This design was run with modified .lib files in place of the original ASAP7 PDK's. Gate delays, capacitances and power were changed (see the excerpt below), so these are not the results of the original ASAP7. The PDK's .lef, .gds and wire RC files are unchanged.

[src/rtl/gpio_bridge.sv]
// GPIO bridge: DIP banks, debounced keys with press interrupts,
// byte-writable LED register, all on a small word-addressed bus.
module gpio_bridge #(
    parameter int NUM_DIP = 2,
    parameter int KEY_W   = 8,
    parameter int LED_W   = 32,
    parameter int DEB_CYC = 16
) (
    input  logic                   clk,
    input  logic                   reset,
    input  logic [3:0]             byteEn,
    input  logic [2:0]             Addr,
    input  logic [31:0]            WD,
    input  logic [32*NUM_DIP-1:0]  dips,
    input  logic [KEY_W-1:0]       key,
    output logic [31:0]            RD,
    output logic [LED_W-1:0]       LED,
    output logic                   irq
);

    localparam logic [15:0] DEB_LAST = 16'(DEB_CYC - 1);

    logic [32*NUM_DIP-1:0] r_dip_s1;
    logic [32*NUM_DIP-1:0] r_dip_s2;
    logic [32*NUM_DIP-1:0] r_dip;
    logic [KEY_W-1:0]      r_key_s1;
    logic [KEY_W-1:0]      r_key_s2;
    logic [KEY_W-1:0]      r_deb;
    logic [KEY_W-1:0]      r_en;
    logic [KEY_W-1:0]      r_pend;
    logic [15:0]           r_cnt [KEY_W];
    logic [LED_W-1:0]      r_led;

    logic                  w_we;
    logic [31:0]           w_lane;
    logic [LED_W-1:0]      w_led_wr;
    logic [KEY_W-1:0]      w_en_wr;
    logic [KEY_W-1:0]      w_clr;
    logic [KEY_W-1:0]      w_press;
    logic [31:0]           w_rd;

    assign w_we   = |byteEn;
    assign w_lane = {{8{byteEn[3]}}, {8{byteEn[2]}},
                     {8{byteEn[1]}}, {8{byteEn[0]}}};

    assign w_led_wr = (r_led & ~w_lane[LED_W-1:0])
                    | (WD[LED_W-1:0] & w_lane[LED_W-1:0]);
    assign w_en_wr  = (r_en & ~w_lane[KEY_W-1:0])
                    | (WD[KEY_W-1:0] & w_lane[KEY_W-1:0]);
    assign w_clr    = (w_we && Addr == 3'd7)
                    ? (WD[KEY_W-1:0] & w_lane[KEY_W-1:0])
                    : '0;

    // A press edge is the debounced bit flipping from 0 to 1 this cycle
    always_comb begin
        w_press = '0;
        for (int k = 0; k < KEY_W; k++) begin
            w_press[k] = r_key_s2[k] & ~r_deb[k]
                       & (r_cnt[k] == DEB_LAST);
        end
    end

    // Synchronizers hold the inverted (active-high) sense, so reset means released
    always_ff @(posedge clk) begin
        if (!reset) begin
            r_dip_s1 <= '0;
            r_dip_s2 <= '0;
            r_dip    <= '0;
            r_key_s1 <= '0;
            r_key_s2 <= '0;
            r_deb    <= '0;
            r_en     <= '0;
            r_pend   <= '0;
            r_led    <= '0;
            for (int k = 0; k < KEY_W; k++) begin
                r_cnt[k] <= '0;
            end
        end else begin
            r_dip_s1 <= ~dips;
            r_dip_s2 <= r_dip_s1;
            r_dip    <= r_dip_s2;
            r_key_s1 <= ~key;
            r_key_s2 <= r_key_s1;
            for (int k = 0; k < KEY_W; k++) begin
                if (r_key_s2[k] == r_deb[k]) begin
                    r_cnt[k] <= '0;
                end else if (r_cnt[k] == DEB_LAST) begin
                    r_deb[k] <= r_key_s2[k];
                    r_cnt[k] <= '0;
                end else begin
                    r_cnt[k] <= r_cnt[k] + 16'd1;
                end
            end
            if (w_we && Addr == 3'd5) begin
                r_led <= w_led_wr;
            end
            if (w_we && Addr == 3'd6) begin
                r_en <= w_en_wr;
            end
            r_pend <= (r_pend & ~w_clr) | w_press;
        end
    end

    always_comb begin
        w_rd = '0;
        case (Addr)
            3'd4: w_rd[KEY_W-1:0] = r_deb;
            3'd5: w_rd[LED_W-1:0] = r_led;
            3'd6: w_rd[KEY_W-1:0] = r_en;
            3'd7: w_rd[KEY_W-1:0] = r_pend;
            default: begin
                for (int b = 0; b < NUM_DIP; b++) begin
                    if (Addr == 3'(b)) begin
                        w_rd = r_dip[32*b +: 32];
                    end
                end
            end
        endcase
    end

    assign RD  = w_rd;
    assign LED = ~r_led;
    assign irq = |(r_pend & r_en);

endmodule

[config.mk]
export PLATFORM = asap7
export DESIGN_NAME = gpio_bridge
export DESIGN_NICKNAME = d
export VERILOG_FILES = /design/src/rtl/gpio_bridge.sv
export SDC_FILE = /design/constraint.sdc
export NUM_CORES = 1
export LEC_CHECK = 0
export BC_NLDM_LIB_FILES = /design/modified/asap7sc7p5t_AO_RVT_FF_nldm_211120.lib /design/modified/asap7sc7p5t_INVBUF_RVT_FF_nldm_220122.lib /design/modified/asap7sc7p5t_OA_RVT_FF_nldm_211120.lib /design/modified/asap7sc7p5t_SIMPLE_RVT_FF_nldm_211120.lib /design/modified/asap7sc7p5t_SEQ_RVT_FF_nldm_220123.lib
export BUFFER_PORTS_ARGS = -buffer_cell BUFx2_ASAP7_75t_R
export CORE_ASPECT_RATIO = 0.8
export CORE_MARGIN = 1.5
export CORE_UTILIZATION = 25
export CORNER = BC
export DETAILED_ROUTE_END_ITERATION = 12
export HOLD_SLACK_MARGIN = 15.0
export SYNTH_ARGS = -nofsm -noshare
export SYNTH_HDL_FRONTEND = slang
export SYNTH_SLANG_ARGS = --single-unit
[constraint.sdc]
# times in ps, capacitances in fF
create_clock -name clk -period 170 [get_ports clk]
set_input_delay 17 -clock clk [delete_from_list [all_inputs] [get_ports clk]]
set_output_delay 17 -clock clk [all_outputs]
set_load 3 [all_outputs]
[asap7_excerpts/config.mk]
# From asap7/config.mk (excerpt)
# A value set with ?= is a default, which the design's own settings replace.
export DONT_USE_CELLS          = *x1p*_ASAP7* *xp*_ASAP7*
export DONT_USE_CELLS          += SDF* ICG*
export IO_PLACER_H             ?= M4
export IO_PLACER_V             ?= M5
export PLACE_DENSITY ?= 0.60
export MIN_ROUTING_LAYER       ?= M2
export MIN_CLK_ROUTING_LAYER   ?= M4
export MAX_ROUTING_LAYER       ?= M7
[asap7_excerpts/tech.lef]
# From asap7/lef/asap7_tech_1x_201209.lef (excerpt)
LAYER M2
  TYPE ROUTING ;
  DIRECTION HORIZONTAL ;
  WIDTH 0.018 ;
  PITCH 0.045 0.036 ;
END M2
LAYER M3
  TYPE ROUTING ;
  DIRECTION VERTICAL ;
  PITCH 0.036 ;
  WIDTH 0.018 ;
END M3
LAYER M4
  TYPE ROUTING ;
  DIRECTION HORIZONTAL ;
  PITCH 0.048 ;
  WIDTH 0.024 ;
END M4
LAYER M5
  TYPE ROUTING ;
  DIRECTION VERTICAL ;
  PITCH 0.048 ;
  WIDTH 0.024 ;
END M5
LAYER M6
  TYPE ROUTING ;
  DIRECTION HORIZONTAL ;
  PITCH 0.064 ;
  WIDTH 0.032 ;
END M6
LAYER M7
  TYPE ROUTING ;
  DIRECTION VERTICAL ;
  PITCH 0.064 ;
  WIDTH 0.032 ;
  TYPE ROUTING ;
  DIRECTION VERTICAL ;
END M7
# From asap7/lef/asap7sc7p5t_28_R_1x_220121a.lef (excerpt)
SITE asap7sc7p5t
  CLASS CORE ;
  SIZE 0.054 BY 0.270 ;
END asap7sc7p5t
[asap7_excerpts/setRC.tcl]
# From asap7/setRC.tcl (excerpt)
# kohm/um and fF/um, for estimates until the routed wires are extracted.
set_layer_rc -layer M2 -resistance 4.62311E-02 -capacitance 1.84542E-01
set_layer_rc -layer M3 -resistance 3.63251E-02 -capacitance 1.53955E-01
set_layer_rc -layer M4 -resistance 2.03083E-02 -capacitance 1.89434E-01
set_layer_rc -layer M5 -resistance 1.93005E-02 -capacitance 1.71593E-01
set_layer_rc -layer M6 -resistance 1.18619E-02 -capacitance 1.76146E-01
set_layer_rc -layer M7 -resistance 1.25311E-02 -capacitance 1.47030E-01
set_wire_rc -signal -resistance 3.23151E-02 -capacitance 1.73323E-01
set_wire_rc -clock -resistance 5.13971E-02 -capacitance 1.44549E-01
[asap7_excerpts/modified/cells.lib]
/* modified .lib: these are not the original PDK's values */
/* Excerpt of the modified library that the flow read. It holds, for a selection of cell families,
   the type with the most instances after synthesis of run 1. Some cells of the worst setup path
   after layout of run 1 are included. Some of that path's arcs have their delay table, with only
   the index points near the path's slews and loads. Of an arc's conditions, only those that set its
   delay on the path are kept. The other tables are samples, cut to their first index points. Units
   and nominal conditions, the same in each file, are given once. Everything else is left out. */
/* /design/modified/asap7sc7p5t_AO_RVT_FF_nldm_211120.lib (modified) */
library (asap7sc7p5t_AO_RVT_FF_nldm_211120) {
  delay_model : table_lookup;
  capacitive_load_unit (1,ff);
  leakage_power_unit : "1pW";
  time_unit : "1ps";
  voltage_unit : "1V";
  input_threshold_pct_fall : 50;
  input_threshold_pct_rise : 50;
  nom_voltage : 0.77;
  output_threshold_pct_fall : 50;
  output_threshold_pct_rise : 50;
  slew_lower_threshold_pct_fall : 10;
  slew_lower_threshold_pct_rise : 10;
  slew_upper_threshold_pct_fall : 90;
  slew_upper_threshold_pct_rise : 90;
  lu_table_template (delay_template_7x7_x1) {
    variable_1 : input_net_transition;
    variable_2 : total_output_net_capacitance;
  }
  cell (AOI21x1_ASAP7_75t_R) {
    area : 0.11664;
    leakage_power () {
      value : 65.442;
    }
    pin (Y) {
      direction : output;
      function : "(!A1 * !B) + (!A2 * !B)";
      timing () {
        related_pin : "A1";
        timing_sense : negative_unate;
        timing_type : combinational;
        cell_rise (delay_template_7x7_x1) {
          index_1 ("5, 10");
          index_2 ("0.36, 0.72");
          values ( \
            "3.10343, 3.64227", \
            "3.59234, 4.19137" \
          );
        }
      }
    }
    pin (A1) {
      direction : input;
      capacitance : 1.35137;
    }
    pin (A2) {
      direction : input;
      capacitance : 1.18785;
    }
    pin (B) {
      direction : input;
      capacitance : 1.35337;
    }
  }
}
/* /design/modified/asap7sc7p5t_INVBUF_RVT_FF_nldm_220122.lib (modified) */
library (asap7sc7p5t_INVBUF_RVT_FF_nldm_211120) {
  lu_table_template (delay_template_7x7_x1) {
    variable_1 : input_net_transition;
    variable_2 : total_output_net_capacitance;
  }
  cell (BUFx2_ASAP7_75t_R) {
    area : 0.0729;
    leakage_power () {
      value : 152.213;
    }
    pin (Y) {
      direction : output;
      function : "A";
    }
    pin (A) {
      direction : input;
      capacitance : 0.69245;
    }
  }
  cell (BUFx3_ASAP7_75t_R) {
    area : 0.08748;
    pin (Y) {
      direction : output;
      function : "A";
      timing () {
        related_pin : "A";
        timing_sense : positive_unate;
        timing_type : combinational;
        cell_fall (delay_template_7x7_x1) {
          index_1 ("10, 20");
          index_2 ("2.88, 5.76, 11.52");
          values ( \
            "13.5527, 15.9372, 20.1608", \
            "16.2635, 18.6525, 22.8874" \
          );
        }
      }
    }
    pin (A) {
      direction : input;
      capacitance : 0.832216;
    }
  }
  cell (INVx1_ASAP7_75t_R) {
    area : 0.04374;
    leakage_power () {
      value : 44.6842;
    }
    pin (Y) {
      direction : output;
      function : "!A";
      timing () {
        related_pin : "A";
        timing_sense : negative_unate;
        timing_type : combinational;
        cell_rise (delay_template_7x7_x1) {
          index_1 ("5, 10");
          index_2 ("0.72, 1.44");
          values ( \
            "4.01549, 5.54232", \
            "5.15819, 6.84248" \
          );
        }
      }
    }
    pin (A) {
      direction : input;
      capacitance : 0.587996;
    }
  }
}
/* /design/modified/asap7sc7p5t_OA_RVT_FF_nldm_211120.lib (modified) */
library (asap7sc7p5t_OA_RVT_FF_nldm_211120) {
  lu_table_template (delay_template_7x7_x1) {
    variable_1 : input_net_transition;
    variable_2 : total_output_net_capacitance;
  }
  cell (OA211x2_ASAP7_75t_R) {
    area : 0.11664;
    leakage_power () {
      value : 142.831;
    }
    pin (Y) {
      direction : output;
      function : "(A1 * B * C) + (A2 * B * C)";
      timing () {
        related_pin : "B";
        timing_sense : positive_unate;
        timing_type : combinational;
        when : "(A1 * A2 * C)";
        cell_fall (delay_template_7x7_x1) {
          index_1 ("5, 10");
          index_2 ("1.44, 2.88, 5.76");
          values ( \
            "24.5481, 27.3118, 31.702", \
            "26.0683, 28.8289, 33.2292" \
          );
        }
      }
    }
    pin (A1) {
      direction : input;
      capacitance : 0.492461;
    }
    pin (A2) {
      direction : input;
      capacitance : 0.519081;
    }
    pin (B) {
      direction : input;
      capacitance : 0.397685;
    }
    pin (C) {
      direction : input;
      capacitance : 0.407008;
    }
  }
  cell (OA21x2_ASAP7_75t_R) {
    area : 0.10206;
    pin (Y) {
      direction : output;
      function : "(A1 * B) + (A2 * B)";
      timing () {
        related_pin : "A1";
        timing_sense : positive_unate;
        timing_type : combinational;
        cell_fall (delay_template_7x7_x1) {
          index_1 ("5, 10");
          index_2 ("1.44, 2.88");
          values ( \
            "16.3092, 18.6954", \
            "17.3334, 19.7147" \
          );
        }
      }
    }
    pin (A1) {
      direction : input;
      capacitance : 0.562705;
    }
    pin (A2) {
      direction : input;
      capacitance : 0.590126;
    }
    pin (B) {
      direction : input;
      capacitance : 0.579052;
    }
  }
}
/* /design/modified/asap7sc7p5t_SIMPLE_RVT_FF_nldm_211120.lib (modified) */
library (asap7sc7p5t_SIMPLE_RVT_FF_nldm_250407) {
  lu_table_template (delay_template_7x7) {
    variable_1 : input_net_transition;
    variable_2 : total_output_net_capacitance;
  }
  power_lut_template (power_template_7x7) {
    variable_1 : input_transition_time;
    variable_2 : total_output_net_capacitance;
  }
  cell (AND3x1_ASAP7_75t_R) {
    area : 0.08748;
    cell_leakage_power : 65.7719;
    leakage_power () {
      value : 65.7719;
    }
    pin (Y) {
      direction : output;
      function : "(A * B * C)";
      timing () {
        related_pin : "A";
        timing_sense : positive_unate;
        timing_type : combinational;
        cell_rise (delay_template_7x7) {
          index_1 ("5, 10");
          index_2 ("0.72, 1.44, 2.88");
          values ( \
            "13.7896, 16.0307, 19.8577", \
            "14.8889, 17.1176, 20.9386" \
          );
        }
      }
    }
    pin (A) {
      direction : input;
      capacitance : 0.627189;
    }
    pin (B) {
      direction : input;
      capacitance : 0.587949;
    }
    pin (C) {
      direction : input;
      capacitance : 0.6196;
    }
  }
  cell (NAND2x1_ASAP7_75t_R) {
    area : 0.08748;
    cell_leakage_power : 80.3251;
    leakage_power () {
      value : 80.3251;
    }
    pin (Y) {
      direction : output;
      function : "(!A) + (!B)";
      timing () {
        related_pin : "A";
        timing_sense : negative_unate;
        timing_type : combinational;
        cell_fall (delay_template_7x7) {
          index_1 ("20, 40, 80");
          index_2 ("0.72, 1.44");
          values ( \
            "4.12092, 5.15821", \
            "4.82987, 6.1513", \
            "5.37462, 7.1638" \
          );
        }
      }
      internal_power () {
        related_pin : "B";
        rise_power (power_template_7x7) {
          index_1 ("5, 10");
          index_2 ("0.72, 1.44");
          values ( \
            "0.264172, 0.288825", \
            "0.24094, 0.26233" \
          );
        }
      }
    }
    pin (A) {
      direction : input;
      capacitance : 1.19767;
    }
    pin (B) {
      direction : input;
      capacitance : 1.19941;
    }
  }
  cell (NOR2x1_ASAP7_75t_R) {
    area : 0.08748;
    cell_leakage_power : 57.7999;
    leakage_power () {
      value : 57.7999;
    }
    pin (Y) {
      direction : output;
      function : "(!A * !B)";
      timing () {
        related_pin : "A";
        timing_sense : negative_unate;
        timing_type : combinational;
        cell_rise (delay_template_7x7) {
          index_1 ("5, 10");
          index_2 ("0.72, 1.44, 2.88");
          values ( \
            "3.98137, 5.08985, 7.25789", \
            "4.69651, 5.84037, 8.01925" \
          );
        }
      }
      internal_power () {
        related_pin : "B";
        rise_power (power_template_7x7) {
          index_1 ("5, 10, 20");
          index_2 ("0.72, 1.44, 2.88");
          values ( \
            "0.979065, 1.00169, 1.01989", \
            "0.953909, 0.972673, 0.997401", \
            "0.949464, 0.958984, 0.974754" \
          );
        }
      }
    }
    pin (A) {
      direction : input;
      capacitance : 1.14391;
    }
    pin (B) {
      direction : input;
      capacitance : 1.1594;
    }
  }
  cell (OR3x1_ASAP7_75t_R) {
    area : 0.08748;
    cell_leakage_power : 88.8242;
    leakage_power () {
      value : 88.8242;
    }
    pin (Y) {
      direction : output;
      function : "(A) + (B) + (C)";
      timing () {
        related_pin : "A";
        timing_sense : positive_unate;
        timing_type : combinational;
        cell_rise (delay_template_7x7) {
          index_1 ("5, 10");
          index_2 ("0.72, 1.44");
          values ( \
            "8.18813, 9.8942", \
            "9.3416, 11.0498" \
          );
        }
      }
    }
    pin (A) {
      direction : input;
      capacitance : 0.653695;
    }
    pin (B) {
      direction : input;
      capacitance : 0.613187;
    }
    pin (C) {
      direction : input;
      capacitance : 0.646268;
    }
  }
  cell (XOR2x2_ASAP7_75t_R) {
    area : 0.16038;
    cell_leakage_power : 179.801;
    leakage_power () {
      value : 179.801;
    }
    pin (Y) {
      direction : output;
      function : "(A * !B) + (!A * B)";
      timing () {
        related_pin : "A";
        timing_sense : non_unate;
        timing_type : combinational;
        cell_rise (delay_template_7x7) {
          index_1 ("5, 10");
          index_2 ("1.44, 2.88, 5.76");
          values ( \
            "17.3685, 19.3123, 22.6213", \
            "18.4717, 20.4187, 23.727" \
          );
        }
      }
    }
    pin (A) {
      direction : input;
      capacitance : 1.06553;
    }
    pin (B) {
      direction : input;
      capacitance : 1.15746;
    }
  }
}
/* /design/modified/asap7sc7p5t_SEQ_RVT_FF_nldm_220123.lib (modified) */
library (asap7sc7p5t_SEQ_RVT_FF_nldm_220123) {
  lu_table_template (delay_template_7x7) {
    variable_1 : input_net_transition;
    variable_2 : total_output_net_capacitance;
  }
  power_lut_template (passive_power_template_7x1) {
    variable_1 : input_transition_time;
  }
  cell (DFFHQNx1_ASAP7_75t_R) {
    area : 0.2916;
    leakage_power () {
      value : 144.67;
    }
    pin (QN) {
      direction : output;
      function : "IQN";
    }
    pin (CLK) {
      direction : input;
      capacitance : 0.454149;
      internal_power () {
        when : "(!D * !QN)";
        fall_power (passive_power_template_7x1) {
          index_1 ("5, 10, 20");
          values ( \
            "0.868626, 0.861615, 0.855374" \
          );
        }
      }
    }
    pin (D) {
      direction : input;
      capacitance : 0.540574;
    }
    ff (IQN,IQNN) {
      clocked_on : "CLK";
      next_state : "!D";
    }
  }
  cell (DFFHQNx2_ASAP7_75t_R) {
    area : 0.30618;
    pin (QN) {
      direction : output;
      function : "IQN";
      timing () {
        related_pin : "CLK";
        timing_sense : non_unate;
        timing_type : rising_edge;
        cell_rise (delay_template_7x7) {
          index_1 ("10, 20, 40");
          index_2 ("2.88, 5.76, 11.52");
          values ( \
            "41.6559, 47.3889, 56.6094", \
            "44.0621, 49.772, 58.9825", \
            "47.5613, 53.2706, 62.4812" \
          );
        }
      }
    }
    pin (CLK) {
      direction : input;
      capacitance : 0.454104;
    }
    pin (D) {
      direction : input;
      capacitance : 0.540751;
    }
    ff (IQN,IQNN) {
      clocked_on : "CLK";
      next_state : "!D";
    }
  }
}
(results with the modified .lib)
Word level (Yosys, flattened, before mapping) --
Memory sizes are Yosys's and may differ from the RTL's. Index checks and enable logic that the tools add are counted.
Cells by class: equal/unequal tests 21, reduce and logical (&&, ||, !) cells 15, bitwise logic cells 71, mux-type cells 118, $add $sub $neg 8
Operators by type and width (number):
- $mux W16 | 24
- $add A16 B1 Y16 const B | 8
- $eq A16 B4 Y1 const B | 8
- $mux W1 | 89
- $and A32 B32 Y32 | 2
- $mux W32 | 2
- $not A32 Y32 | 2
- $not A64 Y64 | 1
- $pmux W24 S2 | 1
- $and A8 B8 Y8 | 4
- $or A32 B32 Y32 | 1
- $pmux W8 S4 | 1
- $not A8 Y8 | 3
- $or A1 B1 Y1 | 24
- $and A1 B1 Y1 | 16
- $not A1 Y1 | 16
- $or A8 B8 Y8 | 2
- $reduce_and A2 Y1 | 8
- $eq A3 B3 Y1 const B | 4
- $eq A1 B1 Y1 | 8
- $mux W8 | 1
- $reduce_or A8 Y1 | 1
- $reduce_or A4 Y1 | 1
- $eq A3 B1 Y1 const B | 1
- 3 further kinds | 5
Word-level totals: memories kept 1, bits in writable memories 128, word-level logic and storage cells 250, register bits 264
Memory list:
- r_cnt | words 8, width 16, rd ports 8, clocked after memory_dff 0, wr ports 8, RTL line 31 | logic [15:0] r_cnt [KEY_W];

Depth between registers and ports, before layout --
Gate-level depths: netlist of run 1.
word-level depth 7, mapped depth 7

Worst setup path after synthesis of run 1 --
Ideal clock, no wire load.
kind register to register, from mem r_cnt[5][0] (netlist: r_cnt[1][16]), to mem r_cnt[5][12] (netlist: r_cnt[1][28]), arrival time 147.6 ps, required time 156.1 ps, clock period less this slack 161.5 ps, path slack 8.5 ps, setup time 13.9 ps, buffers on the path 2, stages on the path, launching flop included 7, cells stage by stage DFFHQNx1 > OR4x1 > BUFx2 > OR3x1 > BUFx2 > XOR2x2 > AND2x2
RTL lines (RTL line):
- from (decl) | 31

Worst setup path after layout of run 1 --
from reg r_led[11], to out RD[11]
On the way: word-level cells in the longest chain between the ends 1
Ends and longest elaborated chain:
- from (decl) | RTL line 32 | logic [LED_W-1:0] r_led;
- from (signal assigned) | RTL line 95 | r_led <= w_led_wr;
- $pmux W24 S2 | RTL line 106 | case (Addr)
- to (decl) | RTL line 16 | output logic [31:0] RD,
No other way between the ends.

Cells and area after synthesis of run 1, for the excerpt's cell types --
Cells by type:
- DFFHQNx1 | number 392, area of all instances 114.307 sq um
- NOR2x1 | number 241, area of all instances 21.083 sq um
- NAND2x1 | number 125, area of all instances 10.935 sq um
- OA211x2 | number 82, area of all instances 9.564 sq um
- AND3x1 | number 80, area of all instances 6.998 sq um
- BUFx2 | number 70, area of all instances 5.103 sq um
- OR3x1 | number 68, area of all instances 5.949 sq um
- INVx1 | number 60, area of all instances 2.624 sq um
- OA21x2 | number 32, area of all instances 3.266 sq um
- XOR2x2 | number 30, area of all instances 4.811 sq um
- AOI21x1 | number 13, area of all instances 1.516 sq um
- BUFx3 | number 9, area of all instances 0.787 sq um
- other types (14) | number 245, area of all instances 27.235 sq um
- total | number 1447, area of all instances 214.180 sq um

Cell delays on the worst setup path of the routed design of run 1 --
Loads are pin plus wire capacitance. Wire resistance can move a delay away from a plain table lookup.
Start of the path: kind register to output, clock arrival at the launching flip-flop 61.5 ps
Arcs:
- DFFHQNx2 | pins CLK->QN, edge in and out rise->rise, input wire delay 0.0 ps, slew at the input 11.8 ps, fanout 3, load capacitance 5.19 fF, arc delay 46.1 ps
- NAND2x1 | pins A->Y, edge in and out rise->fall, input wire delay 1.9 ps, slew at the input 27.3 ps, fanout 1, load capacitance 0.43 fF, arc delay 3.9 ps
- OA211x2 | pins B->Y, edge in and out fall->fall, input wire delay 0.0 ps, slew at the input 4.4 ps, fanout 1, load capacitance 0.96 fF, arc delay 23.4 ps
- OA21x2 | pins A1->Y, edge in and out fall->fall, input wire delay 0.1 ps, slew at the input 9.4 ps, fanout 1, load capacitance 2.70 fF, arc delay 19.0 ps
- BUFx3 | pins A->Y, edge in and out fall->fall, input wire delay 0.9 ps, slew at the input 11.5 ps, fanout 1, load capacitance 3.28 fF, arc delay 14.1 ps
At the end point: arrival time 171.3 ps, required time 153.0 ps, path slack -18.3 ps

(results with the modified .lib)
==> run_results.csv, run 1 <==
group,metric,value,unit
worst_setup_path,cpPeakStageDelay,46,ps
power_and_ir_drop,pwr-share-clk,0.367,
global_route,grt_pass1_wl,7.219,mm
synth,yosysMostFrequentCell,"DFFHQNx1",
run_status,status,"complete, but fails checks",
synth,yosysTopAreaCell,"DFFHQNx1",
global_route,gr-usage-m3,0.1067,
cts,clockBufferDepth,3,
floorplanning,start_util,0.2529,
worst_setup_path,endpoint_kind,"primary output",
sta,rsz0062_at_grt,"yes",
sta,period_share,1.108,
floorplanning,dieWidth,35.72,um
synth,synth_common_cells,"DFFHQNx1 (392), NOR2x1 (241), NAND2x1 (125)",
layout,area_delta_synth_final,37.90,%
power_and_ir_drop,switching_share,0.1828,
power_and_ir_drop,power_frac_seq,0.510,
worst_setup_path,cp-start-kind,"flop",
floorplanning,rows,96,
cts,cts.sinks,392,
routing,wl,5.162,mm
synth,synth_cells,1447,
place,io_buffers,177,
cts,cts_root_buf,"BUFx8",
power_and_ir_drop,switchingPower,0.001536,W
sta,max_slew_margin,0.8028,
global_route,grt_overflow,0,
sta,hold_violations,0,
global_route,use_m4,0.01446,
synth,syn_avg_cell_area,0.1480,um^2
routing,drc,0,
run_status,violations,"setup timing",
synth,seq_area_frac_synth,0.5337,
global_route,grt_pass1_vias,14272,
synth,ys.flop_type,"DFFHQNx1",
cts,htreeDepth,1,
synth,synth.area.top_cells,"DFFHQNx1 (53%), NOR2x1 (9.8%), NAND2x1 (5.1%)",
floorplanning,die_h,29.18,um
layout,n_antenna_cell,0,
power_and_ir_drop,peakVddDrop,13.02,mV
routing,firstDrtPassIters,4,
floorplanning,core-area,846.8,um^2
place,dp_hpwl,3.410,mm
cts,insertion_delay,65,ps
routing,postRouteAntennaNets,0,
min_path,min-delay-start,"dips[47]",
sta,max_slew.worst_pin.slew,63.11,ps
place,place.gp.congestion,0.5463,
floorplanning,die_area,0.001042,mm^2
global_route,grt_max_degree,38,
power_and_ir_drop,p_int,0.006863,W
worst_setup_path,crit_type,"flop to primary output",
routing,wl_per_cell,2.000,um
global_route,grt_use_total,0.05236,
layout,fin_util,0.3488,
worst_setup_path,path_cells,"NAND2x1 -> OA211x2 -> OA21x2 -> BUFx3",
layout,drive_above_1_share,0.5107,
synth,syn-num-nets,1560,
cts,cts_made_buffers,18,
cts,path_clk_slew,19,ps
routing,via_per_inst,6.263,
floorplanning,pin_count,178,
sta,finClkSkew,7.040,ps
power_and_ir_drop,p_leak,241.7,nW
sta,setup_ws,-18.34,ps
worst_setup_path,r2r_start,"r_cnt[0][2]",
worst_setup_path,cp.required,153,ps
worst_setup_path,path_max_fanout,3,
sta,setup_viol,27,
global_route,use_m2,0.1220,
worst_setup_path,arrival,171,ps
layout,final_area,295.3,um^2
layout,nFillCells,3515,
routing,num_vias,16165,
min_path,min_path_type,"primary input to flop",
global_route,grt-busiest-layer,"M2",
synth,syn-cell-area,214.2,um^2
place,dpl_cell_area,235.7,um^2
synth,yosysTopAreaCellShare,0.5337,
layout,final_nets,2442,
sta,finalCriticalPeriod,188.3,ps
synth,synth_seq_cells,392,
sta,slew_viol_final,0,
run,cap_viol_max_count,0,
power_and_ir_drop,p_comb_frac,0.123,
worst_setup_path,slowest_stage,"DFFHQNx2",
synth,ys_async_sr_fraction,0,
synth,ys_warn_count,1,
routing,drt_iter0_drc,291,
sta,max_freq,5310,MHz
worst_setup_path,crit_start,"r_led[11]",
cts,cts_tree,"built",
power_and_ir_drop,p_per_area,28440,mW/mm^2
synth,synth.distinct_cells,26,
-- sequential cells by signal, summed over array words and instances (netlist names) --
register,count
r_en,8
r_dip_s2,64
r_dip,64
r_key_s1,8
r_dip_s1,64
r_led,32
r_cnt,128
r_deb,8
r_pend,8
r_key_s2,8
-- critical path: cells and delay by family (launching register included) --
kind	cells	cell delay, ps
AO/OA/AOI/OAI	2	42
AND/OR/NAND/NOR	1	4
buffers and inverters	1	14
flip-flops	1	46
-- power by group through the flow --
stage               logic [W]  registers [W]  clock network, W
floorplan            0.000298        0.00442                 0
global placement     0.000489        0.00442                 0
detailed placement   0.000491        0.00442                 0
CTS                  0.000811        0.00429           0.00311
global route          0.00106        0.00429           0.00320
finish                0.00103        0.00429           0.00308
-- per-stage QoR --
step	instances	setup TNS [ps]	worst slack, ps	total power [W]	hold WS, ps
floorplan	1447	0	8.526	0.004723	11.55
global placement	1865	0	11.96	0.004913	21.83
detailed placement	1865	0	7.544	0.004915	21.96
CTS	2316	-408.7	-24.75	0.008215	-17.61
global route	2581	-479.1	-27.89	0.008549	15.23
finish	2581	-287.2	-18.34	0.008399	15.75
-- layout by cell type, fill, tap and decap left out, types with 6 or more instances in the layout --
cell type,instances
AO21x1,13
OAI21x1,43
OA211x2,82
NAND2x1,125
OR2x2,19
BUFx16f,16
AND4x1,25
BUFx6f,12
DFFHQNx2,8
BUFx2,779
AND2x2,40
AND3x1,80
OR3x1,66
AOI21x1,13
OAI22x1,28
NOR3x1,6
OR5x1,8
XOR2x2,30
OR4x1,50
NOR2x1,241
DFFHQNx1,384
BUFx3,150
INVx1,59
XNOR2x2,6
OA21x2,32
-- cell families after synthesis --
kind of cell,share of synthesized area
buffers and inverters,0.03975
AND/OR/NAND/NOR,0.2799
AO/OA/AOI/OAI,0.1197
flip-flops,0.5337
XOR/XNOR,0.02696
-- repair_timing --
item                                   4_1_cts  5_1_grt
setup endpoints to repair                   33       33
resized for setup                           41        5
hold buffers                               388      247
setup buffers                               32       18
pin swaps                                   38       21
endpoints found under the hold margin      185       85
-- cell type report --
| cell class | instances | area (um^2) | share of cell area |
|---|---|---|---|
| inverters | 60 | 2.654 | 0.008985 |
| clock inverters | 7 | 1.633 | 0.005529 |
| repair buffers | 941 | 71.66 | 0.2426 |
| multi-input cells | 916 | 91.39 | 0.3094 |
| clock buffers | 24 | 6.561 | 0.02221 |
| well taps | 241 | 7.028 | 0.02379 |
| flip-flops and latches | 392 | 114.4 | 0.3874 |
-- routing by layer --
metal,vias to the layer above,share of wire,wire length [um]
M6,0,0,0
M3,680,0.49,2531
M7,-,0,0
M2,8674,0.40,2075
M5,0,0.037,192
M4,173,0.070,363
M1,6638,-,-
-- path summary, 6_finish.rpt --
kind / to / slack [ps] / cells past startpoint
setup reg to reg: r_cnt[0][4] / 4 / 5
setup / recovery: RD[11] / -18 / 4
hold reg to reg: r_dip[14] / 21 / 1
hold / removal: r_dip_s1[47] / 16 / 8
(Power assumes the default switching activity.)
==> run 2: changes to the inputs <==
==> constraint.sdc (replaced) <==
# times in ps, capacitances in fF
create_clock -name clk -period 170 [get_ports clk]
set_input_delay 17 -clock clk [delete_from_list [all_inputs] [get_ports clk]]
set_output_delay 17 -clock clk [all_outputs]
set_load 0.5 [all_outputs]
(results with the modified .lib)
==> run_results.csv, run 2 (synthesis gave the netlist of run 1 again) <==
group,metric,value,unit
run_status,status,"complete, but fails checks",
run_status,violations,"setup timing",
place,dp_hpwl,3.383,mm
floorplanning,start_util,0.2529,
routing,drt_iter0_drc,318,
sta,rsz0062_at_grt,"yes",
floorplanning,dieWidth,35.72,um
floorplanning,rows,96,
power_and_ir_drop,p_leak,239.8,nW
min_path,min-delay-start,"dips[30]",
layout,final_nets,2452,
floorplanning,core-area,846.8,um^2
cts,htreeDepth,1,
sta,max_slew_margin,0.7697,
routing,drc,0,
global_route,grt_pass1_vias,14053,
routing,firstDrtPassIters,4,
routing,via_per_inst,6.289,
power_and_ir_drop,pwr-share-clk,0.363,
layout,largest_register_ffs,128,
worst_setup_path,endpoint_kind,"primary output",
power_and_ir_drop,p_per_area,28260,mW/mm^2
layout,area_delta_synth_final,37.89,%
layout,mostFrequentLayoutCells,"BUFx2 (802), DFFHQNx1 (388), NOR2x1 (241)",
floorplanning,die_area,0.001042,mm^2
worst_setup_path,crit_start,"r_led[11]",
place,io_buffers,177,
cts,path_clk_slew,16,ps
layout,final_common_cell,"BUFx2",
floorplanning,pin_count,178,
floorplanning,die_h,29.18,um
cts,cts.sinks,392,
global_route,grt_use_total,0.05214,
cts,cts_made_buffers,18,
routing,num_vias,16296,
cts,insertion_delay,65,ps
worst_setup_path,cp.required,153,ps
power_and_ir_drop,switchingPower,0.001510,W
place,numPlacedInstances,1854,
sta,period_share,1.122,
sta,slew_viol_final,0,
cts,cts_root_buf,"BUFx8",
cts,cts_tree,"built",
cts,clockBufferDepth,3,
min_path,min_path_type,"primary input to flop",
layout,drive_above_1_share,0.5098,
layout,top_register,"r_cnt",
global_route,grt_overflow,0,
sta,hold_violations,0,
worst_setup_path,path_max_fanout,2,
routing,wl_per_cell,2.012,um
routing,wl,5.213,mm
sta,finalCriticalPeriod,190.8,ps
place,detailedPlace.worstSlack,8.399,ps
worst_setup_path,cp-start-kind,"flop",
place,place.gp.congestion,0.5493,
global_route,grt_pass1_wl,7.213,mm
global_route,grt_max_degree,41,
sta,setup_ws,-20.78,ps
worst_setup_path,crit_type,"flop to primary output",
sta,finClkSkew,8.493,ps
layout,finish.cell_count_without_fillers,2591,
power_and_ir_drop,power_frac_seq,0.513,
sta,max_slew.worst_pin.slew,73.70,ps
power_and_ir_drop,p_int,0.006836,W
sta,setup_viol,27,
layout,fin_util,0.3488,
sta,max_freq,5242,MHz
worst_setup_path,arrival,174,ps
power_and_ir_drop,switching_share,0.1809,
routing,postRouteAntennaNets,0,
run,cap_viol_max_count,0,
worst_setup_path,r2r_start,"r_cnt[1][34]",
power_and_ir_drop,p_comb_frac,0.123,
layout,n_antenna_cell,0,
power_and_ir_drop,peakVddDrop,13.01,mV
-- run 2: changes by cell type in the layout (fill, tap and decap cells not counted), sizes merged --
cell	before	now
INV	63	65
BUF	965	974
CKINVDC	4	3
-- run 2: power by group through the flow --
| stage | combinational, W | clock, W | sequential [W] |
|---|---|---|---|
| final | 0.00103 | 0.00303 | 0.00429 |
| after global routing | 0.00106 | 0.00317 | 0.00428 |
| after CTS | 0.000784 | 0.00307 | 0.00429 |
| after detailed placement | 0.000468 | 0 | 0.00442 |
| after global placement | 0.000466 | 0 | 0.00442 |
| after floorplan | 0.000289 | 0 | 0.00442 |
-- run 2: final timing paths --
check                  to  slack (ps)  cells past startpoint
max                RD[11]         -21                      4
min          r_dip_s1[30]          18                      8
max reg2reg     r_pend[6]           6                      6
min reg2reg     r_dip[46]          23                      1
-- run 2: layout make-up --
cell class              instances  area, um^2
repair buffers                951       72.08
flip-flops and latches        392       114.4
clock buffers                  23       6.444
multi-input cells             916       91.36
fillers                      3538       551.5
inverters                      60       2.654
well taps                     241       7.028
clock inverters                 8       1.400
-- run 2: layer usage --
metal  wire (um)  track usage  up-vias
M1             -            -     6658
M2          2083       0.1246     8714
M3          2573       0.1051      734
M4           347      0.01204      186
M5           204      0.01168        2
M6             0            0        2
M7             3            0        -
-- run 2: critical path, stage by stage, from the launching register on --
cell and delay (ps):
DFFHQNx2 48, NAND2x1 4, OA211x2 23, OA21x2 20, BUFx3 12
-- run 2: per-stage QoR --
step	TNS (ps)	area (um^2)	hold slack (ps)	total power [W]
after floorplan	0	214.2	11.55	0.004705
after global placement	0	234.8	21.89	0.004890
after detailed placement	0	234.8	21.87	0.004892
after CTS	-332.6	273.7	-17.47	0.008150
after global routing	-420.1	295.3	16.07	0.008507
final	-215.2	295.3	17.89	0.008347
-- run 2: repair_timing --
item	in CTS	in global routing
hold endpoints to repair	165	87
cloned	0	0
pin swaps	48	21
endpoints found under the setup margin	33	34
resized for setup	35	2
hold buffers	385	273
setup buffers	28	20
==> run 3: changes to the inputs <==
Settings changed: PLACE_DENSITY_LB_ADDON set to 0.25.
(results with the modified .lib)
==> run_results.csv, run 3 (synthesis gave the netlist of run 1 again) <==
group,metric,value,unit
cts,clockBufferDepth,3,
floorplanning,start_util,0.2529,
cts,cts_tree,"built",
sta,max_slew_margin,0.7481,
layout,largest_register_ffs,128,
routing,drc,0,
layout,top_register,"r_cnt",
power_and_ir_drop,peakVddDrop,13.05,mV
worst_setup_path,cp-start-kind,"flop",
sta,setup_viol,28,
layout,n_antenna_cell,0,
power_and_ir_drop,p_comb_frac,0.125,
power_and_ir_drop,p_int,0.006864,W
routing,drt_iter0_drc,259,
place,numPlacedInstances,1865,
cts,htreeDepth,1,
global_route,grt_use_total,0.05338,
layout,finish.cell_count_without_fillers,2631,
global_route,grt_overflow,0,
run_status,violations,"setup timing",
floorplanning,rows,96,
worst_setup_path,endpoint_kind,"primary output",
layout,final_common_cell,"BUFx2",
power_and_ir_drop,p_leak,246.6,nW
sta,max_freq,5439,MHz
place,dp_hpwl,3.453,mm
global_route,grt_max_degree,45,
sta,rsz0062_at_grt,"yes",
place,place.gp.congestion,0.5408,
floorplanning,die_h,29.18,um
sta,setup_ws,-13.85,ps
global_route,grt_pass1_vias,14056,
routing,m3_length,2.529,mm
cts,path_clk_slew,15,ps
power_and_ir_drop,p_per_area,28100,mW/mm^2
routing,wl_m2,2.205,mm
layout,nFillCells,3695,
routing,postRouteAntennaNets,0,
global_route,grt_pass1_wl,7.296,mm
cts,cts.sinks,392,
cts,cts_root_buf,"BUFx8",
run_status,status,"complete, but fails checks",
worst_setup_path,arrival,167,ps
power_and_ir_drop,power_frac_seq,0.512,
layout,area_delta_synth_final,39.17,%
cts,insertion_delay,64,ps
layout,final_area,298.1,um^2
routing,via_per_inst,6.146,
place,dpl_cell_area,235.9,um^2
sta,hold_violations,0,
routing,wl_per_cell,2.004,um
run,cap_viol_max_count,0,
sta,finClkSkew,6.174,ps
floorplanning,die_area,0.001042,mm^2
power_and_ir_drop,switchingPower,0.001511,W
floorplanning,core-area,846.8,um^2
floorplanning,dieWidth,35.72,um
cts,cts_made_buffers,19,
worst_setup_path,cpPeakStageDelay,45,ps
routing,firstDrtPassIters,6,
worst_setup_path,slowest_stage,"DFFHQNx2",
sta,max_slew.worst_pin.slew,80.61,ps
layout,final_nets,2493,
floorplanning,pin_count,178,
layout,mostFrequentLayoutCells,"BUFx2 (827), DFFHQNx1 (382), NOR2x1 (241)",
worst_setup_path,path_cells,"NAND2x1 -> OA211x2 -> OA21x2 -> BUFx3",
layout,drive_above_1_share,0.5205,
sta,finalCriticalPeriod,183.8,ps
sta,slew_viol_final,0,
power_and_ir_drop,pwr-share-clk,0.362,
worst_setup_path,path_max_fanout,3,
sta,period_share,1.081,
place,io_buffers,177,
worst_setup_path,crit_type,"flop to primary output",
routing,wl,5.272,mm
power_and_ir_drop,switching_share,0.1804,
min_path,min_path_type,"primary input to flop",
routing,wl_m4,305,um
routing,num_vias,16171,
worst_setup_path,cp.required,153,ps
==> run 3: changes by cell type in the layout (fill, tap and decap cells not counted), sizes merged <==
cell	delta
BUF	+40
INV	+3
CKINVDC	-3
==> run 3: worst paths after layout <==
check,start,endpoint,slack (ps),cells past startpoint
setup / recovery,r_led[24],RD[24],-14,4
hold / removal,dips[63],r_dip_s1[63],19,8
setup reg to reg,r_cnt[1][34],r_pend[6],5,6
hold reg to reg,r_dip_s1[41],r_dip_s2[41],22,1
==> run 3: repair_timing <==
item                       4_1_cts  5_1_grt
pin swaps                       49       30
hold buffers                   390      293
resized for setup               42        1
setup buffers                   33       19
hold endpoints to repair       172       88
setup endpoints to repair       33       33
==> run 3: stage by stage <==
step	hold WS [ps]	TNS (ps)	power [W]	util	setup WS, ps
6_report	19.02	-216.0	0.008375	0.3520	-13.85
5_1_grt	15.78	-477.1	0.008546	0.3520	-22.44
4_1_cts	-21.72	-419.7	0.008182	0.3248	-20.99
3_5_place_dp	21.83	0	0.004899	0.2786	11.24
3_3_place_gp	21.83	0	0.004898	0.2786	10.56
2_1_floorplan	11.55	0	0.004705	-	8.526
==> run 3: final cells by class <==
cell class	instances	area [um^2]	share of cell area
Timing Repair Buffer	991	75.39	0.2529
Tap cell	241	7.028	0.02358
Clock buffer	23	6.444	0.02162
Multi-Input combinational cell	916	91.36	0.3065
Inverter	60	2.654	0.008902
Clock inverter	8	0.7436	0.002495
Sequential cell	392	114.5	0.3840
==> run 3: worst max-delay path: cells and delay by family (launching register included) <==
| family | cells | cell delay (ps) |
|---|---|---|
| compound gates | 2 | 41 |
| buf+inv | 1 | 11 |
| flops | 1 | 45 |
| simple gates | 1 | 4 |
==> run 3: power by group through the flow <==
stage          Clock, W  Sequential [W]  Combinational (W)
2_1_floorplan         0         0.00442           0.000289
3_3_place_gp          0         0.00443           0.000473
3_5_place_dp          0         0.00442           0.000474
4_1_cts         0.00309         0.00430           0.000796
5_1_grt         0.00318         0.00429            0.00108
6_report        0.00303         0.00429            0.00105
==> run 3: routing by layer <==
metal | part of all wire | global-route usage | vias up
M1 | - | - | 6739
M2 | 0.42 | 0.1278 | 8628
M3 | 0.48 | 0.1056 | 613
M4 | 0.058 | 0.01376 | 189
M5 | 0.044 | 0.01292 | 2
M6 | 0 | 0 | 0
M7 | 0 | 0 | -
